File: config.mk
export PLATFORM = ihp-sg13g2
export DESIGN_NAME = uart_byte_transmitter
export DESIGN_NICKNAME = d
export VERILOG_FILES = /design/src/rtl/uart_byte_transmitter.sv
export SDC_FILE = /design/constraint.sdc
export NUM_CORES = 1
export LEC_CHECK = 0
export ABC_CLOCK_PERIOD_IN_PS = 1400
export BUFFER_PORTS_ARGS = -buffer_cell sg13g2_buf_2
export CAP_MARGIN = 10
export CORE_UTILIZATION = 45
export CTS_CLUSTER_DIAMETER = 60
export DETAILED_ROUTE_END_ITERATION = 10
export GPL_ROUTABILITY_DRIVEN = 1
export PLACE_DENSITY_LB_ADDON = 0.12
export SYNTH_ARGS = -nofsm -noshare
export SYNTH_HDL_FRONTEND = slang
export SYNTH_SLANG_ARGS = --single-unit
File: constraint.sdc
create_clock -name clk -period 1.4 [get_ports clk]
set_input_delay 0.07 -clock clk [delete_from_list [all_inputs] [get_ports clk]]
set_output_delay 0.07 -clock clk [all_outputs]
set_load 0.005 [all_outputs]
File: src/rtl/uart_byte_transmitter.sv
// Purpose : serialises one byte per valid/ready handshake onto a UART TX line (8N1, LSB first).
// Latency : serial_out falls on the accepting edge; ready returns 10*CPB cycles after accept.
// Backpr. : data_in_ready is high only while idle; valid without ready is dropped, never queued.
//
// Ports:
//   clk            system clock, all state on the rising edge
//   reset_n        asynchronous active-low reset
//   data_in        byte to send, sampled only on the accepting edge
//   data_in_valid  producer offers data_in this cycle
//   data_in_ready  transmitter can accept a byte this cycle
//   serial_out     UART TX line, idle high, driven straight from a flop
`timescale 1ns/1ns
module uart_byte_transmitter #(
    parameter int CLOCK_FREQ = 33_000_000,
    parameter int BAUD_RATE  = 115_200
) (
    input  logic       clk,
    input  logic       reset_n,
    input  logic [7:0] data_in,
    input  logic       data_in_valid,
    output logic       data_in_ready,
    output logic       serial_out
);

    localparam int CPB = CLOCK_FREQ / BAUD_RATE;
    localparam int CW  = (CPB > 1) ? $clog2(CPB) : 1;

    generate
        if (CPB < 2) begin : g_bad_cpb
            $error("uart_byte_transmitter: CLOCK_FREQ/BAUD_RATE must be >= 2");
        end
    endgenerate

    localparam logic [CW-1:0] LAST_TICK = CW'(CPB - 1);

    localparam logic [1:0] ST_IDLE  = 2'd0;
    localparam logic [1:0] ST_START = 2'd1;
    localparam logic [1:0] ST_DATA  = 2'd2;
    localparam logic [1:0] ST_STOP  = 2'd3;

    logic [1:0]    r_state;
    logic [CW-1:0] r_clk_cnt;
    logic [2:0]    r_bit_cnt;
    logic [7:0]    r_shift;
    logic          r_ready;
    logic          r_serial;

    logic w_accept;
    logic w_bit_end;

    assign w_accept  = data_in_valid & r_ready;
    assign w_bit_end = (r_clk_cnt == LAST_TICK);

    // The line level for the next bit is loaded on the same edge the FSM
    // moves, so serial_out is a pure flop output with no decode behind it.
    always_ff @(posedge clk or negedge reset_n) begin
        if (!reset_n) begin
            r_state   <= ST_IDLE;
            r_clk_cnt <= '0;
            r_bit_cnt <= '0;
            r_shift   <= '0;
            r_ready   <= 1'b0;
            r_serial  <= 1'b1;
        end else begin
            case (r_state)
                ST_IDLE: begin
                    if (w_accept) begin
                        r_state   <= ST_START;
                        r_shift   <= data_in;
                        r_clk_cnt <= '0;
                        r_ready   <= 1'b0;
                        r_serial  <= 1'b0;
                    end else begin
                        r_ready   <= 1'b1;
                        r_serial  <= 1'b1;
                    end
                end
                ST_START: begin
                    if (w_bit_end) begin
                        r_state   <= ST_DATA;
                        r_clk_cnt <= '0;
                        r_bit_cnt <= '0;
                        r_serial  <= r_shift[0];
                    end else begin
                        r_clk_cnt <= r_clk_cnt + CW'(1);
                    end
                end
                ST_DATA: begin
                    if (w_bit_end) begin
                        r_clk_cnt <= '0;
                        r_shift   <= {1'b0, r_shift[7:1]};
                        if (r_bit_cnt == 3'd7) begin
                            r_state  <= ST_STOP;
                            r_serial <= 1'b1;
                        end else begin
                            r_bit_cnt <= r_bit_cnt + 3'd1;
                            // shift[1] becomes shift[0] on this same edge
                            r_serial  <= r_shift[1];
                        end
                    end else begin
                        r_clk_cnt <= r_clk_cnt + CW'(1);
                    end
                end
                ST_STOP: begin
                    if (w_bit_end) begin
                        r_state   <= ST_IDLE;
                        r_clk_cnt <= '0;
                        r_ready   <= 1'b1;
                        r_serial  <= 1'b1;
                    end else begin
                        r_clk_cnt <= r_clk_cnt + CW'(1);
                    end
                end
                default: begin
                    r_state  <= ST_IDLE;
                    r_ready  <= 1'b0;
                    r_serial <= 1'b1;
                end
            endcase
        end
    end

    assign data_in_ready = r_ready;
    assign serial_out    = r_serial;

endmodule

After elaboration in Yosys (flattened, before gate mapping)
Index checks and enable logic that the tools add are counted.
{"block": "word_totals", "regBits": 24, "inputBits": 11, "out_inout_bits": 2, "wordCells": 53}
{"block": "classes", "addsub": 2, "eq_ne": 11, "mux": 23, "n_bitwise": 1, "n_reduce_logical": 10}
{"operator": "9-bit two-way mux", "count": 2}
{"operator": "9-bit one-hot mux with 2 select lines", "count": 1}
{"operator": "8-bit two-way mux", "count": 2}
{"operator": "8-bit one-hot mux with 2 select lines", "count": 1}
{"operator": "2-bit inequality test (second input constant)", "count": 6}
{"operator": "2-bit two-way mux", "count": 5}
{"operator": "9-bit by 1-bit adder with 9-bit output (second input constant)", "count": 1}
{"operator": "9-bit == test (second input constant)", "count": 1}
{"operator": "3-bit two-way mux", "count": 3}
{"operator": "2-bit one-hot mux with 4 select lines", "count": 1}
{"operator": "3-bit one-hot mux with 2 select lines", "count": 1}
{"operator": "3-bit AND reduction", "count": 2}
{"operator": "2-bit nonzero test", "count": 3}
{"operator": "1-bit two-way mux", "count": 5}
{"operator": "5-bit AND reduction", "count": 1}
{"operator": "2-bit == test (second input constant)", "count": 2}
{"operator": "1-bit one-hot mux with 4 select lines", "count": 1}
{"operator": "4-bit AND reduction", "count": 1}
{"operator": "3-bit by 1-bit adder with 3-bit output (second input constant)", "count": 1}
{"operator": "3-bit == test (second input constant)", "count": 1}
{"operator": "3-bit OR reduction", "count": 1}
{"operator": "2-bit by 1-bit == test with 1-bit output (second input constant)", "count": 1}
{"operator": "2-bit zero test", "count": 1}
{"operator": "1-bit one-hot mux with 2 select lines", "count": 1}
{"operator": "other kinds (2)", "count": 2}

Depth between registers and ports, before layout
Gate-level depths: netlist of run 1.
{"block": "depth", "word_depth": 4, "ltp_mapped": 6, "depth_no_buf": 4}

Worst setup path after synthesis of run 1
No wires, ideal clock.
{"block": "synth_path", "path_type": "flip-flop to flip-flop", "startpoint": "register r_clk_cnt[2]", "endpoint": "register r_shift[7]", "setup_time_ns": 0.122, "t_arrival_ns": 0.932, "t_required_ns": 1.278, "path_slack_ns": 0.347, "path_stages_with_launch": 5, "n_path_buf": 0, "period_less_slack_ns": 1.053, "path_cell_list": "dfrbpq_1 -> and4_1 -> nand4_1 -> a21oi_2 -> mux2_1"}
{"block": "synth_via", "elab_chain_cells": 3}
{"element": "from (decl)", "line": "42", "source": "logic [CW-1:0] r_clk_cnt;"}
{"element": "from (signal assigned)", "line": "85", "source": "r_clk_cnt <= r_clk_cnt + CW'(1);"}
{"element": "from (signal assigned)", "line": "101", "source": "r_clk_cnt <= r_clk_cnt + CW'(1);"}
{"element": "from (signal assigned)", "line": "111", "source": "r_clk_cnt <= r_clk_cnt + CW'(1);"}
{"element": "9-bit == test", "line": "52", "source": "assign w_bit_end = (r_clk_cnt == LAST_TICK);"}
{"element": "2-bit inequality test (no line)"}
{"element": "3-bit AND reduction (no line)"}
{"element": "to (signal assigned)", "line": "69", "source": "r_shift <= data_in;"}
{"element": "to (signal assigned)", "line": "91", "source": "r_shift <= {1'b0, r_shift[7:1]};"}
{"element": "to (decl)", "line": "44", "source": "logic [7:0] r_shift;"}
No other way between the ends.
A chain may end at the register's enable or synchronous reset.

Worst setup path in the final report of run 1
Same ends and word-level chain as after synthesis.

==> results of run 1 <==
==> cells by family (layout without fill, tap and decap cells) <==
family                 count (synthesis)  count (layout)  synth area share, %
XOR/XNOR                               4               4                 2.51
buffers and inverters                  9              29                 2.98
multiplexers                          16              16                 12.5
AO/OA/AOI/OAI                         29              29                 12.9
flip-flops                            24              24                 50.8
AND/OR/NAND/NOR                       45              45                 18.3
==> worst paths after layout <==
check | start | to | slack (ns) | cells past startpoint
hold / removal | reset_n | r_clk_cnt[2]$_DFFE_PN0P_ | 0.11 | 1
min in group clk | data_in[7] | r_shift[7]$_DFFE_PN0P_ | 0.15 | 3
max in group asynchronous | reset_n | r_shift[2]$_DFFE_PN0P_ | 0.89 | 3
setup reg to reg | r_clk_cnt[2]$_DFFE_PN0P_ | r_shift[7]$_DFFE_PN0P_ | 0.20 | 4
setup / recovery | r_clk_cnt[2]$_DFFE_PN0P_ | r_shift[7]$_DFFE_PN0P_ | 0.20 | 4
hold reg to reg | serial_out$_DFFE_PN1P_ | serial_out$_DFFE_PN1P_ | 0.32 | 1
==> per-layer routing <==
| layer | track usage (%) | wire, um | up-vias | part of all wire, % |
|---|---|---|---|---|
| Metal1 | - | - | 516 | - |
| Metal2 | 12.3 | 1800 | 420 | 51 |
| Metal3 | 8.40 | 1700 | 8 | 48 |
| Metal5 | 0 | 0 | - | 0 |
| Metal4 | 0 | 47 | 0 | 1.3 |
==> critical path: stages (launching register included) <==
cell and delay [ns]:
dfrbpq_1 0.24, and4_1 0.23, nand4_1 0.16, a21oi_2 0.25, mux2_1 0.21
==> sequential cells by signal (all words and copies together), names as in the netlist <==
name / count
data_in_ready: 1
r_clk_cnt: 9
serial_out: 1
r_shift: 8
r_state: 2
r_bit_cnt: 3
==> cells in the mapped netlist, types with 4 or more instances <==
library cell,n
a21o_1,4
a21oi_1,9
dfrbpq_1,24
inv_1,4
mux2_1,16
nand2_1,7
nand3_1,7
nor2_1,10
o21ai_1,12
==> metrics by stage <==
stage / cells / power [W] / hold WS [ns] / cell area [um2] / setup WS [ns]
6_report: 147 / 0.00121 / 0.105 / 2510 / 0.200
5_1_grt: 147 / 0.00126 / 0.101 / 2510 / 0.117
4_1_cts: 147 / 0.00123 / 0.0988 / 2510 / 0.202
3_5_place_dp: 142 / 0.000952 / 0.303 / 2440 / 0.197
3_3_place_gp: 142 / 0.000951 / 0.302 / 2440 / 0.254
2_1_floorplan: 127 / 0.000929 / 0.167 / 2320 / 0.347
==> cell type report <==
type | count | area, um2
timing repair buffer | 20 | 169
fill | 289 | 2320
multi-input combinational | 94 | 1070
sequential | 24 | 1180
clock buffer | 5 | 72.6
inverter | 4 | 21.8
==> power by group <==
part           switching, W  total [W]  internal [W]
clock              0.000142   0.000274      0.000132
sequential       0.00000395   0.000903      0.000899
combinational     0.0000167  0.0000374     0.0000207
==> results by group, run 1 <==
Detailed routing
  – Antenna Nets Post-Route: 0
  – Vias after detailed routing: 944
  – Vias per inst: 6.42
  – # DRC: 0
  – Wirelength per Cell: 24.1 um
  – TritonRoute pass-1 iters: 4
  – Detailed Route Iter0 Violations: 54
  – Post-Route WL: 3.55 mm

Placed design
  – Gpl congestion: 0.497
  – DP HPWL: 2.69 mm
  – Buffers on Ports: 12

Critical path
  – Critical Path RT: 1.48 ns
  – Crit. End Element: register
  – Worst Path Max Fanout: 8
  – CP Class: register to register
  – Worst setup SP type: register
  – Critical Path AT: 1.28 ns

Die
  – N_taps: 0
  – Io pins: 13
  – Die width: 107 um
  – Full die area: 0.0114 mm2
  – Core Footprint: 0.00483 mm2
  – Die H: 107 um
  – Starting density of the core: 47.9%
  – Row Count: 18

Hold path
  – HP Class: input pin to asynchronous set/reset pin

Timing
  – Final setup viols: 0
  – Period minus WS final: 1.20 ns
  – Final hold violation count: 0
  – Layout Skew: 0.00504 ns
  – Count of pins over their slew limit: 0
  – Crit share post-route: 85.7%
  – Worst Tran Pin Value: 0.286 ns
  – Slew HR: 88.6%
  – Fmax: 0.833 GHz
  – Setup TNS Final: 0 ns
  – Max-fanout violation count: 0
  – RSZ-0062 raised after global routing: false

Clock tree
  – CTS tree: done
  – Root buffer cell: buf_4
  – Sink Count: 24
  – H-tree depth: 2
  – Resized cells post-CTS: 0
  – Clk pin slew, worst setup/hold paths: 0.04 ns
  – Post-CTS Hold Fix Bufs: 0
  – Clock Path Buffers: 2
  – Latest clock arrival within the worst-skew pair: 0.19 ns
  – CTS buffer count: 5
  – Post-CTS Setup Inserts: 0

Cells and area
  – Most frequent cells in the layout: dfrbpq_1, mux2_1, buf_2
  – Layout Nets: 160
  – Most common cell after layout, fill and taps aside: dfrbpq_1
  – Layout cell share with drive strength beyond 1: 15.0%
  – Area grow syn2layout: 8.39%
  – Finished Core Util: 51.9%
  – # diodes: 0

Logic synthesis
  – Synthesized cell area: 0.00232 mm2
  – Top post-synthesis cells by area: dfrbpq_1, mux2_1, o21ai_1, a21oi_1, nor2_1
  – Top_reg_cell synth: dfrbpq_1
  – Warnings, synthesis: 1
  – Syn_nets: 138
  – Sequential share of the synthesized area: 50.8%
  – Synth top area share: 50.8%
  – Cell variety after synth: 28
  – Flops & latches, synth: 24
  – Syn Inst Count: 127
  – Syn avg cell area: 18.2 um2
  – Yosys top cell by area: dfrbpq_1

Global route
  – Antenna violations before repair: 0
  – Total grt overflow: 0
  – GRT Total Usage: 5.06%
  – Largest net degree at the start of global routing: 9
  – Global-route wire length before repair: 6.16 mm
  – Vias in the first global route: 1,054

Power and ir drop
  – Static Leak: 153 nW
  – P per Cell Area: 484 mW/mm2
  – Max VDD drop: 2600 uV

Run
  – Maximum capacitance violations: 0

Run status
  – Status: finished clean
Power figures use the tool's default switching activity.
==> inputs of run 2 (changes only) <==
- PLACE_DENSITY_LB_ADDON: 0.12 -> 0.25
==> results by group, run 2 (synthesized netlist as in run 1, its figures left out) <==
Timing
  – Layout Skew: 0.00309 ns
  – Count of pins over their slew limit: 0
  – Slew HR: 88.5%
  – Max-fanout violation count: 0
  – Period minus WS final: 1.18 ns
  – Crit share post-route: 84.1%
  – RSZ-0062 raised after global routing: false
  – Fmax: 0.850 GHz
  – Worst Tran Pin Value: 0.288 ns
  – Setup TNS Final: 0 ns
  – Final setup viols: 0
  – Final hold violation count: 0

Cells and area
  – Biggest register: r_clk_cnt
  – Layout cell share with drive strength beyond 1: 15.0%
  – Non-Filler Instances: 147
  – Most frequent cells in the layout: dfrbpq_1, mux2_1, buf_2
  – Final instance area: 0.00251 mm2
  – Layout Nets: 160
  – Max FFs per register: 9
  – Area grow syn2layout: 8.39%
  – # diodes: 0
  – Most common cell after layout, fill and taps aside: dfrbpq_1
  – Top flop regs: r_clk_cnt (9), r_shift (8), r_bit_cnt (3)

Global route
  – Antenna violations before repair: 0
  – Vias in the first global route: 978
  – Total grt overflow: 0
  – Global-route wire length before repair: 5.75 mm
  – GRT Total Usage: 4.80%
  – Largest net degree at the start of global routing: 9

Detailed routing
  – Detailed Route Iter0 Violations: 53
  – # DRC: 0
  – Vias after detailed routing: 938
  – Wirelength per Cell: 23.8 um
  – Vias per inst: 6.38
  – TritonRoute pass-1 iters: 4
  – Antenna Nets Post-Route: 0
  – Post-Route WL: 3.50 mm

Placed design
  – DP HPWL: 2.74 mm
  – DP Area: 0.00244 mm2
  – Buffers on Ports: 12
  – Gpl congestion: 0.469
  – Post-placement cell count: 142

Power and ir drop
  – Switching share of total power: 13.2%
  – Max VDD drop: 3320 uV
  – P per Cell Area: 483 mW/mm2
  – Pint: 0.00105 W
  – Clk pwr share: 22.3%
  – Part of the power in registers: 74.6%
  – Sw Pwr: 0.000160 W
  – Power share of the combinational group: 3.2%
  – Static Leak: 156 nW
  – Tot Pwr: 0.00121 W

Critical path
  – Critical Path AT: 1.25 ns
  – Worst Path Max Fanout: 8
  – Cell breakdown of the critical path: and4_1, nand4_1, a21oi_2, mux2_1
  – Crit. End Element: register
  – Worst r2r path cells: 4
  – Critical Path RT: 1.48 ns
  – CP max-delay cell: a21oi_2
  – CP Class: register to register
  – Worst setup SP type: register
  – CP max stage delay: 0.25 ns

Clock tree
  – H-tree depth: 2
  – Post-CTS Setup Inserts: 0
  – CTS buffer count: 5
  – Clock Path Buffers: 2
  – Clk pin slew, worst setup/hold paths: 0.04 ns
  – Resized cells post-CTS: 0
  – Post-CTS Hold Fix Bufs: 0
  – Sink Count: 24
  – Root buffer cell: buf_4
  – Latest clock arrival within the worst-skew pair: 0.19 ns
  – CTS tree: done

Die
  – N_taps: 0
  – Starting density of the core: 47.9%
  – Row Count: 18
  – Io pins: 13
  – Core Footprint: 0.00483 mm2
  – Die width: 107 um
  – Die H: 107 um
  – Full die area: 0.0114 mm2

Run status
  – Status: finished clean

Hold path
  – HP Class: input pin to asynchronous set/reset pin

Run
  – Maximum capacitance violations: 0
-- run 2: final timing paths --
path                                     startpoint                  endpoint  slack (ns)
min                                         reset_n  r_clk_cnt[7]$_DFFE_PN0P_        0.11
min reg2reg                  r_shift[7]$_DFFE_PN0P_    r_shift[7]$_DFFE_PN0P_        0.32
max reg2reg                r_clk_cnt[2]$_DFFE_PN0P_    r_shift[6]$_DFFE_PN0P_        0.22
max                        r_clk_cnt[2]$_DFFE_PN0P_    r_shift[6]$_DFFE_PN0P_        0.22
min in group clk                         data_in[7]    r_shift[7]$_DFFE_PN0P_        0.14
max in group asynchronous                   reset_n    r_shift[3]$_DFFE_PN0P_        0.89
-- run 2: layout make-up --
type                       instances  area, um2
clock buffer                       5       72.6
fill                             280       2320
inverter                           4       21.8
multi-input combinational         94       1070
sequential                        24       1180
timing repair buffer              20        169
-- run 2: power by group through the flow --
| stage | Combinational [W] | Clock, W | Sequential, W |
|---|---|---|---|
| final | 0.0000382 | 0.000270 | 0.000904 |
| after global routing | 0.0000421 | 0.000303 | 0.000903 |
| after CTS | 0.0000386 | 0.000277 | 0.000904 |
| after detailed placement | 0.0000383 | 0 | 0.000914 |
| after global placement | 0.0000370 | 0 | 0.000914 |
| after floorplan | 0.0000161 | 0 | 0.000913 |
-- run 2: stage by stage --
step / worst slack [ns] / util (%) / hold WS [ns]
after global placement: 0.267 / 50.4 / 0.307
after floorplan: 0.347 / - / 0.167
final: 0.223 / 51.9 / 0.112
after CTS: 0.210 / 51.9 / 0.112
after detailed placement: 0.223 / 50.4 / 0.310
after global routing: 0.129 / 51.9 / 0.107
-- run 2: worst max-delay path, delay by kind of cell (launching register included) --
| kind | cells | cell delay [ns] |
|---|---|---|
| mux | 1 | 0.22 |
| flops | 1 | 0.24 |
| compound gates | 1 | 0.25 |
| simple gates | 2 | 0.36 |
-- run 2: routing by layer --
| metal | up-vias | wire length, um | global-route usage (%) |
|---|---|---|---|
| Metal1 | 516 | - | - |
| Metal4 | 0 | 39 | 0 |
| Metal2 | 412 | 1960 | 12.6 |
| Metal3 | 10 | 1500 | 7.22 |
| Metal5 | - | 0 | 0 |
==> inputs of run 3 (changes only) <==
- ABC_AREA: unset -> 1
- ABC_CLOCK_PERIOD_IN_PS: 1400 -> 1100
- clock period: 1.4 -> 1.1 ns (I/O delays scaled with it)
==> results by group, run 3 <==
Detailed routing
  – Post-Route WL: 3.80 mm
  – Vias after detailed routing: 1,126
  – Detailed Route Iter0 Violations: 70
  – Wl on Metal2: 2.08 mm
  – Wirelength per Cell: 19.4 um
  – TritonRoute pass-1 iters: 4
  – Metal4 WL post-DR: 96 um
  – Vias per inst: 5.74
  – # DRC: 0
  – Metal3 WL: 1.62 mm
  – Antenna Nets Post-Route: 0

Timing
  – Layout Skew: 0.00337 ns
  – Worst Tran Pin Value: 0.196 ns
  – Max-fanout violation count: 0
  – Final hold violation count: 0
  – Period minus WS final: 1.02 ns
  – Slew HR: 92.2%
  – Fmax: 0.978 GHz
  – Count of pins over their slew limit: 0
  – Final setup margin: 0.0770 ns
  – Setup TNS Final: 0 ns
  – RSZ-0062 raised after global routing: true
  – Final setup viols: 0
  – Crit share post-route: 93.0%

Global route
  – Global-route wire length before repair: 6.31 mm
  – Total grt overflow: 0
  – GRT Total Usage: 5.01%
  – Largest net degree at the start of global routing: 9
  – Antenna violations before repair: 0
  – Vias in the first global route: 1,119

Power and ir drop
  – Max VDD drop: 6550 uV
  – Tot Pwr: 0.00152 W
  – Power share of the combinational group: 2.2%
  – P per Cell Area: 567 mW/mm2
  – Static Leak: 148 nW
  – Sw Pwr: 0.000188 W
  – Clk pwr share: 22.3%
  – Pint: 0.00133 W
  – Switching share of total power: 12.4%
  – Part of the power in registers: 75.6%

Logic synthesis
  – Syn Inst Count: 158
  – Synth top cells by count: nand2_1, dfrbpq_1, o21ai_1
  – Synth top area share: 50.4%
  – Top post-synthesis cells by area: dfrbpq_1, nand2_1, o21ai_1, nand3_1, nor2_1
  – Yosys top cell by area: dfrbpq_1
  – Flops & latches, synth: 24
  – Sequential share of the synthesized area: 50.4%
  – Cell variety after synth: 23
  – Top_reg_cell synth: dfrbpq_1
  – Warnings, synthesis: 1
  – Synthesized cell area: 0.00233 mm2
  – Syn avg cell area: 14.8 um2
  – Count leader, synth: nand2_1
  – Syn_nets: 169

Placed design
  – Gpl congestion: 0.457
  – Dpl ws: 0.0635 ns
  – Buffers on Ports: 12
  – DP Area: 0.00252 mm2
  – DP HPWL: 2.99 mm
  – Post-placement cell count: 182

Cells and area
  – Non-Filler Instances: 196
  – Biggest register: r_clk_cnt
  – Max FFs per register: 9
  – Final instance area: 0.00267 mm2
  – Area grow syn2layout: 14.6%
  – Layout cell share with drive strength beyond 1: 20.9%
  – FILL cells: 284
  – Top flop regs: r_clk_cnt (9), r_shift (8), r_bit_cnt (3)
  – Most frequent cells in the layout: nand2_1, o21ai_1, dfrbpq_1
  – Layout Nets: 209
  – Most common cell after layout, fill and taps aside: nand2_1
  – # diodes: 0

Critical path
  – CP Buf/Inv Count: 0
  – Critical Path RT: 1.17 ns
  – CP max stage delay: 0.21 ns
  – Worst setup SP type: register
  – Worst Path Max Fanout: 4
  – Crit. End Element: register
  – CP Class: register to register
  – Critical Path AT: 1.09 ns
  – Largest delay share family, worst path: simple AND/OR/NAND/NOR gates
  – CP max-delay cell: dfrbpq_1
  – Cell breakdown of the critical path: nand2_2, nor2_2, nand3_1, nor2b_2, nand2_1, nand2b_1, nor2b_1

Hold path
  – HP Class: input pin to register

Die
  – Die width: 107 um
  – N_taps: 0
  – Io pins: 13
  – Row Count: 18
  – Die H: 107 um
  – Starting density of the core: 47.9%
  – Core Footprint: 0.00487 mm2
  – Full die area: 0.0114 mm2

Clock tree
  – Clock Path Buffers: 2
  – Latest clock arrival within the worst-skew pair: 0.19 ns
  – H-tree depth: 2
  – Sink Count: 24
  – CTS buffer count: 5
  – CTS tree: done
  – Post-CTS Hold Fix Bufs: 0
  – Root buffer cell: buf_4
  – Clk pin slew, worst setup/hold paths: 0.04 ns

Run
  – Maximum capacitance violations: 0

Run status
  – Status: finished clean
## run 3: area by class of cell
| type | count | area (um2) | share of cell area [%] |
|---|---|---|---|
| Clock buffer | 5 | 72.6 | 2.72 |
| Inverter | 16 | 99.8 | 3.73 |
| Multi-Input combinational cell | 116 | 1040 | 38.9 |
| Sequential cell | 24 | 1180 | 44.1 |
| Timing Repair Buffer | 35 | 281 | 10.5 |
## run 3: what timing repair did
item,CTS,global route
hold endpoints to repair,0,0
setup buffers,0,9
setup endpoints to repair,0,10
gates resized for setup,0,5
## run 3: kinds of logic after synthesis
| logic type | after synthesis | share of synthesized area (%) |
|---|---|---|
| AND/OR/NAND/NOR | 85 | 31.6 |
| AO/OA/AOI/OAI | 30 | 11.7 |
| flip-flops | 24 | 50.4 |
| buffers and inverters | 18 | 5.60 |
| XOR/XNOR | 1 | 0.623 |
## run 3: path summary, 6_finish.rpt
kind,from,end,slack [ns],cells past startpoint
min reg2reg,r_shift[6]$_DFFE_PN0P_,r_shift[6]$_DFFE_PN0P_,0.30,2
max in group asynchronous,reset_n,serial_out$_DFFE_PN1P_,0.75,2
max,r_clk_cnt[2]$_DFFE_PN0P_,r_clk_cnt[8]$_DFFE_PN0P_,0.08,7
min,data_in[7],r_shift[7]$_DFFE_PN0P_,0.06,3
min in group asynchronous,reset_n,r_bit_cnt[1]$_DFFE_PN0P_,0.08,1
max reg2reg,r_clk_cnt[2]$_DFFE_PN0P_,r_clk_cnt[8]$_DFFE_PN0P_,0.08,7
## run 3: tightest hold or removal path, delay by kind of cell
family | cells | cell delay (ns)
buf+inv | 1 | 0.06
compound gates | 1 | 0.06
simple gates | 1 | 0.04
## run 3: per-stage QoR
step	utilization [%]	hold slack, ns
floorplan	-	0.152
global placement	51.7	0.247
detailed placement	51.7	0.249
CTS	53.2	0.0471
global route	54.9	0.0436
finish	54.9	0.0562
## run 3: power groups by stage
stage	Clock, W	Sequential [W]	Combinational [W]
floorplan	0	0.00116	0.00000646
CTS	0.000347	0.00114	0.0000332
global route	0.000385	0.00114	0.0000359
detailed placement	0	0.00116	0.0000331
global placement	0	0.00116	0.0000325
finish	0.000338	0.00115	0.0000327
## run 3: routing by layer
layer	up-vias	share of wire [%]	track usage, %
Metal1	613	-	-
Metal2	491	55	13.1
Metal3	22	43	7.62
Metal4	0	2.5	0
Metal5	-	0	0
